## config.mk

```make
export PLATFORM = asap7
export DESIGN_NAME = letc_core_stage_f2
export DESIGN_NICKNAME = d
export VERILOG_FILES = /design/src/rtl/letc_core_stage_f2.sv
export SDC_FILE = /design/constraint.sdc
export NUM_CORES = 1
export LEC_CHECK = 0
export BUFFER_PORTS_ARGS = -buffer_cell BUFx2_ASAP7_75t_R
export CAP_MARGIN = 0
export CORE_MARGIN = 1.5
export CORE_UTILIZATION = 38
export CORNER = BC
export DETAILED_ROUTE_END_ITERATION = 8
export GPL_ROUTABILITY_DRIVEN = 0
export PLACE_DENSITY = 0.71
export SLEW_MARGIN = 25
export SYNTH_ARGS = -nofsm -noshare
export SYNTH_HDL_FRONTEND = slang
export SYNTH_SLANG_ARGS = --single-unit
```

## constraint.sdc

```tcl
# times in ps, capacitances in fF
create_clock -name clk -period 303 [get_ports clk]
set_input_delay 0 -clock clk [delete_from_list [all_inputs] [get_ports clk]]
set_output_delay 0 -clock clk [all_outputs]
set_load 0.5 [all_outputs]
```

## src/rtl/letc_core_stage_f2.sv

```systemverilog
// LETC core fetch stage 2: issues the instruction memory request for the
// address captured from F1, waits for the single response and presents the
// fetched instruction word to decode. Flushes drain any outstanding request
// so that a stale response can never be mistaken for a new one.

package letc_pkg;
    typedef logic [31:0] word_t;
    typedef logic [31:0] paddr_t;
endpackage

package letc_core_pkg;
    import letc_pkg::*;

    typedef logic [29:0] pc_word_t;
    typedef logic [29:0] instr_t;

    typedef struct packed {
        logic     valid;
        pc_word_t pc_word;
        paddr_t   fetch_addr;
    } f1_to_f2_s;

    typedef struct packed {
        logic     valid;
        pc_word_t pc_word;
        instr_t   instr;
    } f2_to_d_s;
endpackage

module letc_core_stage_f2
    import letc_pkg::*;
    import letc_core_pkg::*;
(
    input  logic                         clk,
    input  logic                         rst,

    input  f1_to_f2_s                    f1_to_f2,
    output logic                         f2_ready,

    output f2_to_d_s                     f2_to_d,
    input  logic                         d_ready,

    input  logic                         flush,

    output logic                         imem_req_valid,
    output logic [$bits(paddr_t)-1:0]    imem_req_addr,
    input  logic                         imem_req_ready,
    input  logic                         imem_rsp_valid,
    input  logic [$bits(word_t)-1:0]     imem_rsp_data
);

    typedef enum logic [2:0] {
        IDLE,
        REQ,
        WAIT,
        HOLD,
        DRAIN_REQ,
        DRAIN_RSP
    } state_e;

    state_e   state;
    pc_word_t pc_word_q;
    paddr_t   fetch_addr_q;
    logic     accept;

    // The two low bits of an instruction word are implied and not forwarded.
    logic     unused_rsp_low_bits;
    assign unused_rsp_low_bits = ^imem_rsp_data[1:0];

    assign imem_req_addr = fetch_addr_q;

    // Ready to take a new fetch when empty, or when decode is draining the held word.
    always_comb begin
        f2_ready = ((state == IDLE) | ((state == HOLD) & d_ready)) & ~flush;
        accept   = f1_to_f2.valid & f2_ready;
    end

    // Fetch FSM; every output except f2_ready is registered here.
    always_ff @(posedge clk or posedge rst) begin
        if (rst) begin
            state           <= IDLE;
            pc_word_q       <= '0;
            fetch_addr_q    <= '0;
            imem_req_valid  <= 1'b0;
            f2_to_d         <= '0;
        end else begin
            case (state)
                IDLE: begin
                    if (accept) begin
                        pc_word_q      <= f1_to_f2.pc_word;
                        fetch_addr_q   <= f1_to_f2.fetch_addr;
                        imem_req_valid <= 1'b1;
                        state          <= REQ;
                    end
                end

                REQ: begin
                    if (flush) begin
                        // An accepted request must still see its response drained.
                        if (imem_req_ready) begin
                            imem_req_valid <= 1'b0;
                            state          <= DRAIN_RSP;
                        end else begin
                            state          <= DRAIN_REQ;
                        end
                    end else if (imem_req_ready) begin
                        imem_req_valid <= 1'b0;
                        state          <= WAIT;
                    end
                end

                WAIT: begin
                    if (flush) begin
                        state <= imem_rsp_valid ? IDLE : DRAIN_RSP;
                    end else if (imem_rsp_valid) begin
                        f2_to_d.valid   <= 1'b1;
                        f2_to_d.pc_word <= pc_word_q;
                        f2_to_d.instr   <= imem_rsp_data[31:2];
                        state           <= HOLD;
                    end
                end

                HOLD: begin
                    if (flush) begin
                        f2_to_d.valid <= 1'b0;
                        state         <= IDLE;
                    end else if (d_ready) begin
                        f2_to_d.valid <= 1'b0;
                        if (accept) begin
                            pc_word_q      <= f1_to_f2.pc_word;
                            fetch_addr_q   <= f1_to_f2.fetch_addr;
                            imem_req_valid <= 1'b1;
                            state          <= REQ;
                        end else begin
                            state          <= IDLE;
                        end
                    end
                end

                DRAIN_REQ: begin
                    if (imem_req_ready) begin
                        imem_req_valid <= 1'b0;
                        state          <= DRAIN_RSP;
                    end
                end

                DRAIN_RSP: begin
                    if (imem_rsp_valid) begin
                        state <= IDLE;
                    end
                end

                default: begin
                    imem_req_valid <= 1'b0;
                    f2_to_d.valid  <= 1'b0;
                    state          <= IDLE;
                end
            endcase
        end
    end

endmodule

```

# Word level (Yosys, flattened, before mapping)

Cells that the tools add are included.

Reduce and logical (&&, ||, !) cells: 10
Multiplexer cells: 31
Eq/ne operators: 16
Bitwise operators: 7

Operators with widths:

| cell                                                 | count |
|---|---|
| 2-to-1 mux 61 bit                                    | 2 |
| 2-to-1 mux 32 bit                                    | 3 |
| 2-to-1 mux 30 bit                                    | 3 |
| one-hot mux 32 bit (2 select lines)                  | 1 |
| one-hot mux 30 bit (2 select lines)                  | 1 |
| 2-to-1 mux 3 bit                                     | 10 |
| one-hot mux 3 bit (6 select lines)                   | 1 |
| != test 2 bit (second input constant)                | 7 |
| != test 3 bit (second input constant)                | 3 |
| 2-to-1 mux 1 bit                                     | 8 |
| AND reduction 4 bit                                  | 2 |
| equality test 3 x 2 -> 1 bit (second input constant) | 2 |
| equality test 3 bit (second input constant)          | 2 |
| AND reduction 3 bit                                  | 2 |
| AND reduction 6 bit                                  | 1 |
| one-hot mux 1 bit (4 select lines)                   | 1 |
| OR reduction 2 bit                                   | 2 |
| OR reduction 4 bit                                   | 1 |
| AND 1 bit                                            | 3 |
| equality test 3 x 1 -> 1 bit (second input constant) | 1 |
| zero test 3 bit                                      | 1 |
| inverter 1 bit                                       | 3 |
| one-hot mux 1 bit (3 select lines)                   | 1 |
| != test 2 x 1 -> 1 bit (second input constant)       | 1 |
| 2 further kinds                                      | 2 |

Input bits: 101
Output and inout bits: 95
Word-level logic and storage cells: 71
Register bits after elaboration: 127

# Logic depth before layout (Yosys ltp)

Gate-level depths: netlist of the first run.

Depth after elaboration: 9
Mapped depth: 7
Mapped depth without buffers: 5

# Least setup slack after synthesis of the first run

Ideal clock, no wire load.

Kind: register -> register
Start point: reg state[0]
End point: reg pc_word_q[0]
Data required time: 288.4 ps
Path buffers: 4
Setup slack: 117.8 ps
Cell stages (with the launch flop): 8
Period minus slack after synthesis: 185.2 ps
Arrival time: 170.6 ps
Cells stage by stage: DFFASRHQNx1 > BUFx6f > NAND2x1 > AO211x2 > BUFx3 > BUFx6f > BUFx6f > OA21x2

Word-level cells in the longest chain between the ends: 9
Elaborated cells on any way between the ends: 14
Those cells by class: eq/ne (3); mux (4); bitwise (4); reduce/logical (3)

Ends and longest elaborated chain:

| element                             | line   | source |
|---|---|---|
| start: declaration                  | 61     | `state_e state;` |
| start signal: assignment            | 114    | `state <= imem_rsp_valid ? IDLE : DRAIN_RSP;` |
| equality test 3 x 2 -> 1 bit        | 74, 87 |  |
| AND 1 bit                           | 74     | `f2_ready = ((state == IDLE) \| ((state == HOLD) & d_ready)) & ~flush;` |
| OR 1 bit                            | 74     |  |
| AND 1 bit                           | 74     |  |
| AND 1 bit                           | 75     | `accept = f1_to_f2.valid & f2_ready;` |
| 2-to-1 mux 30 bit (3 in a row)      | n/a    |  |
| one-hot mux 30 bit (2 select lines) | 87     | `case (state)` |
| end signal: assignment              | 90     | `pc_word_q <= f1_to_f2.pc_word;` |
| end signal: assignment              | 130    | `pc_word_q <= f1_to_f2.pc_word;` |
| end: declaration                    | 62     | `pc_word_t pc_word_q;` |

Parallel ways exist; a longest one is shown, timed or not. The select of a mux whose other input is x is not followed.
A chain may end at the register's enable or synchronous reset.

# Final worst setup path of the first run

Start point: reg state[0]
End point: reg pc_word_q[12]

The elaborated chain is that of the path after synthesis.

==> run summary, run 1 <==
Status = finished, violations left
Failing checks = negative hold slack
Total GRT Usage = 7.80%
Crit path max-delay cell type = DFFASRHQNx1
Die W = 17.8 µm
Share of layout cells above drive strength 1 = 61.7%
DR vias/cell = 5.70
Hold Crit Class = input port to register
Root buf cell = BUFx4
Rel. slew slack = 64.3%
Clk sinks = 127
Antenna Nets Post-Route = 0
Crit path cell chain = OR3x1 > AO211x2 > BUFx6f > NAND2x1 > OA21x2 > BUFx2
Flops & latches, synth = 127
Initial drt markers = 245
FP Rows = 54
Clock tree buffer depth = 2
RSZ-0062 raised after global routing = false
Port buffer count = 193
Element type at the critical path end = register
Pwr Density = 24,700 nW/µm²
Synth area leaders = DFFASRHQNx1, OA21x2, NAND2x1
Crit path max fanout = 52
Period minus WS final = 263 ps
Flop2flop setup slack = 40 ps
Post-synthesis xor/xnor area fraction = 0%
Total of max-cap violations = 0
Starting density of the core = 38.7%
Setup Total Neg Slack = 0 ps
Reg-to-reg startpoint = state[0]
Crit path arrival time = 310 ps
Max VDD drop = 0.00686 V
Endpoints failing hold = 5
Tot Pwr = 3.49 mW
Htree depth = 4
Largest net degree at the start of global routing = 55
I/O pin total = 196
Post-Synthesis Cells = 546
Crit start category = register
Avg WL per Cell = 1.76 µm
Slew Viols, Final = 0
Vias = 8,114
Top cell type's share of synthesized area = 57.9%
Seq/Total Area, Yosys = 57.9%
Critical Setup Path Class = register to register
Post-CTS Setup Repair Bufs = 0
Clk Latency, worst-skew pair = 62 ps
Post-synthesis simple-gate area fraction = 15.0%
Mapped Area = 83.1 µm²
Min-delay src = f1_to_f2[37]
Cts repair resizes = 0
R2R cell count = 6
Area delta synth->final = 69.9%
CP startpoint = state[0]
Adder-cell share of the synthesized area = 0%
Largest stage delay on the critical path = 71 ps
Filler cells = 927
CTS tree = built
Post-CTS Hold Fix Bufs = 201
Setup Skew = 4.10 ps
Number of distinct library cells after synthesis = 28
Worst-Margin Slew = 114 ps
Grt ovf = 0
Hold Slack = -10.9 ps
Hold path cells = 5
Layout Utilization = 65.7%
Final setup fails = 0
CP required = 350 ps
Leakage power = 73.4 nW
N_diodes = 0
Synth warn = 1
Die area = 317 µm²
CTS Buf Count = 17
Final nets = 1,404
Die extent in y = 17.8 µm
Drt first pass iters = 4
Highest clock rate = 3810 MHz
Drc violations = 0
Final wirelength = 2510 µm
CP top delay family = flip-flops
Tcrit/Tclk final = 86.6%
Worst-path clk slew = 12 ps
Vias in the first global route = 6,560
Instance count on the critical path = 6
Syn avg cell area = 0.152 µm²
Largest family of logic cells by synthesized area = compound AO/OA/AOI/OAI gates
Compound-gate portion of the synthesized area = 17.9%
CORE AREA = 215 µm²
Dpl hpwl = 1330 µm
Cell type with the highest aggregate area in the netlist = DFFASRHQNx1
Global-route wire length before repair = 3250 µm
Buf/Inv on CP = 2
routing by layer:
layer  track usage [%]  vias up  routed length [µm]
M7                   0        -                   0
M6                   0        0                   0
M5                3.16        2                 138
M4                3.86      152                 266
M3                15.3      556                1330
M2                16.1     4306                 771
M1                   -     3098                   -
path summary, 6_finish.rpt:
check	to
setup / recovery	pc_word_q[12]
hold / removal	pc_word_q[5]
setup reg to reg	pc_word_q[12]
hold reg to reg	f2_to_d[44]
max in group asynchronous	pc_word_q[21]
min in group asynchronous	pc_word_q[28]
report_power, final:
group          total (mW)  internal [mW]  switching (mW)
clock network       0.686          0.384           0.302
registers            1.28           1.10           0.188
logic                1.52          0.940           0.578
worst min-delay path: stages:
cell and delay [ps]:
BUFx2 11, BUFx2 12, BUFx2 12, OA21x2 16, BUFx2 12
cell usage in the layout (no fill, tap or decap), types with 6 or more instances in the layout:
| cell type | Yosys | layout |
|---|---|---|
| NAND2x1 | 97 | 97 |
| BUFx10 | 0 | 16 |
| INVx1 | 100 | 99 |
| TIEHIx1 | 1 | 127 |
| BUFx3 | 12 | 6 |
| INVx5 | 0 | 7 |
| OR3x1 | 35 | 35 |
| AO21x1 | 10 | 10 |
| INVx4 | 1 | 6 |
| BUFx2 | 12 | 632 |
| BUFx6f | 8 | 6 |
| DFFASRHQNx1 | 127 | 127 |
| OA21x2 | 122 | 122 |
synthesized netlist by cell type:
| cell | number |
|---|---|
| OAI21x1 | 2 |
| AO32x1 | 1 |
| AO211x2 | 1 |
| BUFx3 | 12 |
| AOI211x1 | 1 |
| INVx2 | 1 |
| BUFx2 | 12 |
| OR2x2 | 1 |
| AND5x1 | 1 |
| NOR2x2 | 1 |
| AOI21x1 | 1 |
| OR3x1 | 35 |
| BUFx6f | 8 |
| OR4x2 | 1 |
| INVx1 | 100 |
| AND4x1 | 1 |
| OAI22x1 | 1 |
| TIEHIx1 | 1 |
| DFFASRHQNx1 | 127 |
| INVx4 | 1 |
| OA33x2 | 1 |
| OA211x2 | 2 |
| OA22x2 | 1 |
| AND2x2 | 3 |
| AND3x1 | 1 |
| NAND2x1 | 97 |
| OA21x2 | 122 |
| AO21x1 | 10 |
state kept, by name, summed over array words and instances, names as in the netlist:
| name | count |
|---|---|
| f2_to_d | 61 |
| imem_req_addr | 32 |
| pc_word_q | 30 |
| state | 3 |
| imem_req_valid | 1 |
layout make-up:
| type | instances | area, µm² | share of cell area, % |
|---|---|---|---|
| repair buffers | 644 | 47.5 | 33.6 |
| clock buffers | 19 | 3.83 | 2.71 |
| multi-input cells | 284 | 27.3 | 19.4 |
| tie cells | 127 | 5.55 | 3.93 |
| clock inverters | 13 | 1.22 | 0.867 |
| inverters | 102 | 4.55 | 3.22 |
| flip-flops and latches | 127 | 48.1 | 34.1 |
| well taps | 108 | 3.15 | 2.23 |
logic make-up after synthesis:
group / Yosys count
simple gates: 141
compound gates: 143
buf+inv: 134
flops: 127
other cells: 1
stage by stage:
stage | instance area [µm²] | hold slack (ps) | setup WS (ps) | instances
after detailed placement | 104 | 16.4 | 67.5 | 953
after global routing | 141 | -12.8 | 40.2 | 1424
after global placement | 104 | 16.3 | 66.5 | 953
after CTS | 124 | -36.9 | 50.9 | 1186
after floorplan | 88.6 | 2.92 | 66.9 | 672
final | 141 | -10.9 | 40.5 | 1424
(Power assumes the default switching activity.)
==> run 2: changes to the inputs <==
==> constraint.sdc (replaced) <==
# times in ps, capacitances in fF
create_clock -name clk -period 303 [get_ports clk]
set_input_delay 15.15 -clock clk [delete_from_list [all_inputs] [get_ports clk]]
set_output_delay 15.15 -clock clk [all_outputs]
set_load 0.5 [all_outputs]
==> run summary, run 2 (synthesis gave the netlist of run 1 again) <==
Drt first pass iters = 4
Area delta synth->final = 55.1%
Reg-to-reg startpoint = state[0]
Post-route insts no fill = 1,249
DR vias/cell = 5.71
Setup Total Neg Slack = 0 ps
Flop2flop setup slack = 40 ps
Die area = 317 µm²
CORE AREA = 215 µm²
Final wirelength = 2120 µm
Hold path cells = 5
Element type at the critical path end = register
Post-CTS Setup Repair Bufs = 0
Tcrit/Tclk final = 86.8%
Antenna Nets Post-Route = 0
FF-to-FF End = pc_word_q[24]
Starting density of the core = 38.7%
Port buffer count = 193
Post-CTS Hold Fix Bufs = 199
Period minus WS final = 263 ps
Vias = 7,129
Clk sinks = 127
Critical Setup Path Class = register to register
Worst-Margin Slew = 116 ps
Crit path max fanout = 31
WL M2 = 717 µm
Hold Crit Class = input port to register
Slew Viols, Final = 0
R2R cell count = 5
FP Rows = 54
Root buf cell = BUFx4
Crit path arrival time = 309 ps
Leakage power = 64.7 nW
Worst-path clk slew = 14 ps
Max FFs per register = 61
RSZ-0062 raised after global routing = false
CTS tree = built
Avg WL per Cell = 1.69 µm
Die W = 17.8 µm
Largest net degree at the start of global routing = 47
I/O pin total = 196
Htree depth = 4
Status = complete, no violations
Most frequent cells in the layout = BUFx2, DFFASRHQNx1, TIEHIx1, OA21x2, INVx1
Crit path cell chain = NAND2x1 > AO211x2 > BUFx6f > OA21x2 > BUFx2
DP Cell Count = 956
Share of layout cells above drive strength 1 = 55.8%
Total GRT Usage = 7.93%
Clock tree buffer depth = 2
N_diodes = 0
Largest stage delay on the critical path = 71 ps
Max VDD drop = 0.00773 V
Initial drt markers = 159
Layout Utilization = 60.0%
CP required = 349 ps
Final nets = 1,229
Highest clock rate = 3800 MHz
Dpl hpwl = 1360 µm
Most flops, register = f2_to_d
Crit start category = register
Tot Pwr = 3.38 mW
Clk Latency, worst-skew pair = 61 ps
WL M4 = 236 µm
Total of max-cap violations = 0
Vias in the first global route = 6,635
Crit path max-delay cell type = DFFASRHQNx1
Setup Skew = 3.90 ps
CP startpoint = state[0]
Rel. slew slack = 63.8%
Global-route wire length before repair = 3310 µm
Final setup fails = 0
Cts repair resizes = 0
Pwr Density = 26,300 nW/µm²
Grt ovf = 0
CTS Buf Count = 17
Endpoints failing hold = 0
Drc violations = 0
M3 WL post-DR = 1040 µm
Die extent in y = 17.8 µm
CP endpoint = pc_word_q[24]
Most frequent standard cell in the layout excluding fill and tap cells = BUFx2
==> run 2: changes by cell type in the layout (fill, tap and decap cells not counted), sizes merged <==
cell / previous run / this run
INV: 115 / 108
BUF: 663 / 495
==> run 2: how the worst min path moves through the flow <==
stage / endpoint / slack [ps] / from
3_5_place_dp: imem_req_addr[20] / 32 / f1_to_f2[20]
4_1_cts: f2_to_d[28] / -21 / imem_rsp_data[30]
2_1_floorplan: imem_req_valid / 18 / f1_to_f2[62]
6_report: imem_req_addr[15] / 2 / f1_to_f2[15]
3_3_place_gp: imem_req_addr[10] / 31 / f1_to_f2[10]
5_1_grt: state[0] / 0.06 / imem_rsp_valid
==> run 2: area by class of cell <==
type | instances | area (µm²)
clock inverter | 6 | 0.510
inverter | 102 | 4.55
tie | 127 | 5.55
fill | 1044 | 86.0
sequential | 127 | 48.1
clock buffer | 26 | 4.93
timing repair buffer | 469 | 34.8
multi-input combinational | 284 | 27.3
tap | 108 | 3.15
==> run 2: critical path, delay by kind of cell (launching register included) <==
kind	cells	cell delay (ps)
flops	1	71
buf+inv	2	45
compound gates	2	79
simple gates	1	35
==> run 2: power breakdown <==
part	switching (mW)	leakage, nW	internal, mW
logic	0.524	44.5	0.854
clock network	0.266	5.01	0.460
registers	0.184	15.2	1.10
total	0.975	64.7	2.41
==> run 2: through the flow <==
step                      instance area [µm²]  hold WS [ps]  worst slack, ps
final                                     129          1.97             40.0
after CTS                                 124         -20.6             48.9
after detailed placement                  104          31.6             63.9
after global routing                      129        0.0620             35.3
after floorplan                          88.6          18.1             51.7
after global placement                    104          31.5             66.8
==> run 2: metal layers <==
metal | vias to the layer above | global-route usage [%] | share of wire, %
M1 | 2748 | - | -
M2 | 3813 | 16.1 | 34
M3 | 438 | 15.8 | 49
M4 | 130 | 4.20 | 11
M5 | 0 | 2.92 | 5.7
M6 | 0 | 0 | 0
M7 | - | 0 | 0
==> run 3: changes to the inputs <==
--- a/config.mk
+++ b/config.mk
@@ -5,8 +5,10 @@
 export SDC_FILE = /design/constraint.sdc
 export NUM_CORES = 1
 export LEC_CHECK = 0
+export ABC_AREA = 1
 export BUFFER_PORTS_ARGS = -buffer_cell BUFx2_ASAP7_75t_R
 export CAP_MARGIN = 0
+export CORE_ASPECT_RATIO = 1.4
 export CORE_MARGIN = 1.5
 export CORE_UTILIZATION = 38
 export CORNER = BC
==> run summary, run 3 <==
Flop2flop setup slack = 43 ps
CTS tree = built
Total of max-cap violations = 0
Avg WL per Cell = 1.66 µm
Drt first pass iters = 4
Syn avg cell area = 0.148 µm²
Crit start category = register
Area delta synth->final = 59.9%
Antenna Nets Post-Route = 0
Tcrit/Tclk final = 85.9%
WHS Endpoint = imem_req_addr[20]
Element type at the critical path end = register
Endpoints failing hold = 0
Final nets = 1,325
DR vias/cell = 5.50
Clk pwr share = 20.2%
Grt ovf = 0
R2R cell count = 8
Dpl hpwl = 1370 µm
FP Rows = 64
Ys async rst share = 100%
Rel. slew slack = 50.7%
Synth area leaders = DFFASRHQNx1, AO21x1, NOR2x1
Drc violations = 0
Reg-to-reg startpoint = state[1]
Power Internal = 2.34 mW
RSZ-0062 raised after global routing = false
Clk Latency, worst-skew pair = 62 ps
Mapped Area = 84.8 µm²
Commonest cells in the netlist = DFFASRHQNx1, AO21x1, INVx1, NOR2x1, AND3x1
Net Sw Power = 1.13 mW
Hold Crit Class = input port to register
Root buf cell = BUFx4
Largest net degree at the start of global routing = 61
Final setup fails = 0
Port buffer count = 193
Primary FF master, synth = DFFASRHQNx1
CTS Buf Count = 17
Post-CTS Hold Fix Bufs = 210
Most frequent cells in the layout = BUFx2, DFFASRHQNx1, TIEHIx1, AO21x1, NOR2x1
Htree depth = 4
Die area = 323 µm²
Clk sinks = 127
Most frequent standard cell in the layout excluding fill and tap cells = BUFx2
Critical Setup Path Class = register to register
Crit path max fanout = 18
Switching part of the total power = 32.6%
Starting density of the core = 39.0%
Clock tree buffer depth = 2
Status = complete, no violations
Logic pwr share = 43.3%
Synth warn = 1
Final wirelength = 2260 µm
Most flops, register = f2_to_d
Share of layout cells above drive strength 1 = 47.9%
Min-delay src = f1_to_f2[20]
Max VDD drop = 0.00676 V
Post-place setup slack = 61.1 ps
Total GRT Usage = 7.84%
Fin worst setup slack = 42.6 ps
Vias in the first global route = 6,668
Hold path cells = 5
Most frequent cell after synthesis = DFFASRHQNx1
Initial drt markers = 152
Worst-path clk slew = 12 ps
Vias = 7,510
Seq/Total Area, Yosys = 56.8%
Die extent in y = 20.7 µm
Setup Total Neg Slack = 0 ps
Pwr Density = 25,700 nW/µm²
CORE AREA = 217 µm²
Highest clock rate = 3840 MHz
Max FFs per register = 61
Leakage power = 63.9 nW
Crit path arrival time = 307 ps
Top cell type's share of synthesized area = 56.8%
Setup Skew = 3.30 ps
Post-CTS Setup Repair Bufs = 0
N_diodes = 0
Cell type with the highest aggregate area in the netlist = DFFASRHQNx1
FF-to-FF End = imem_req_addr[6]
Post-Synthesis Cells = 572
I/O pin total = 196
Worst-Margin Slew = 158 ps
Global-route wire length before repair = 3250 µm
Period minus WS final = 260 ps
Die W = 15.6 µm
CP required = 350 ps
Flops & latches, synth = 127
Slew Viols, Final = 0
Sequential share of power = 36.5%
Number of distinct library cells after synthesis = 24
Cts repair resizes = 0
-- run 3: cell types whose count changed after synthesis, moves of 6 or more --
cell and change:
OA21x2 -121, AO21x1 +107, NOR2x1 +106, NAND2x1 -83, OR3x1 -35, AND3x1 +29, AO21x2 +10, INVx1 +6
-- run 3: through the flow --
stage | util [%] | cell area (µm²) | instances | power, mW | hold slack, ps
2_1_floorplan | - | 90.3 | 698 | 2.13 | 18.1
3_3_place_gp | 48.9 | 106 | 1005 | 2.48 | 29.8
3_5_place_dp | 48.9 | 106 | 1005 | 2.49 | 30.1
4_1_cts | 58.4 | 127 | 1247 | 3.42 | -27.5
5_1_grt | 62.3 | 136 | 1365 | 3.60 | -0.189
6_report | 62.3 | 136 | 1365 | 3.48 | 2.29
-- run 3: how the worst max path moves through the flow --
stage | from | endpoint | slack, ps | cells past startpoint
floorplan | rst | f2_to_d[0] | 52 | 1
global placement | state[1] | state[0] | 61 | 10
detailed placement | state[1] | state[0] | 61 | 10
CTS | state[1] | imem_req_addr[8] | 47 | 8
global route | state[1] | imem_req_addr[0] | 32 | 8
finish | state[1] | imem_req_addr[6] | 43 | 8
-- run 3: power by group through the flow --
stage	clock (mW)	combinational, mW	sequential [mW]
global route	0.732	1.59	1.29
floorplan	0	0.876	1.25
global placement	0	1.20	1.27
finish	0.702	1.51	1.27
detailed placement	0	1.21	1.28
CTS	0.711	1.45	1.27
-- run 3: cells by family (layout without fill, tap and decap cells) --
kind of cell / Yosys count / after routing / synth area share, %
and+or+nand+nor: 163 / 163 / 17.8
buffers and inverters: 141 / 680 / 10.3
AOI/OAI and AO/OA: 140 / 140 / 15.1
DFF: 127 / 127 / 56.8
other: 1 / 127 / 0.0516
-- run 3: area by class of cell --
cell class | count | area (µm²)
clock buffers | 21 | 4.30
clock inverters | 11 | 0.933
fillers | 967 | 81.9
inverters | 109 | 4.88
multi-input cells | 303 | 27.8
flip-flops and latches | 127 | 48.1
well taps | 128 | 3.73
tie cells | 127 | 5.55
repair buffers | 539 | 40.1
-- run 3: worst max-delay path, stage by stage, from the launching register on --
cell	delay, ps
DFFASRHQNx1	73
NAND2x2	26
NOR2x2	14
NAND2x2	11
AOI21x1	41
BUFx6f	34
NOR2x1	10
AO21x1	13
BUFx2	13
-- run 3: layer usage --
layer	vias to the layer above	routed length [µm]	track usage [%]
M1	2939	-	-
M2	3945	729	15.2
M3	487	1170	16.1
M4	137	219	3.20
M5	2	145	4.00
M6	0	0	0
M7	-	0	0
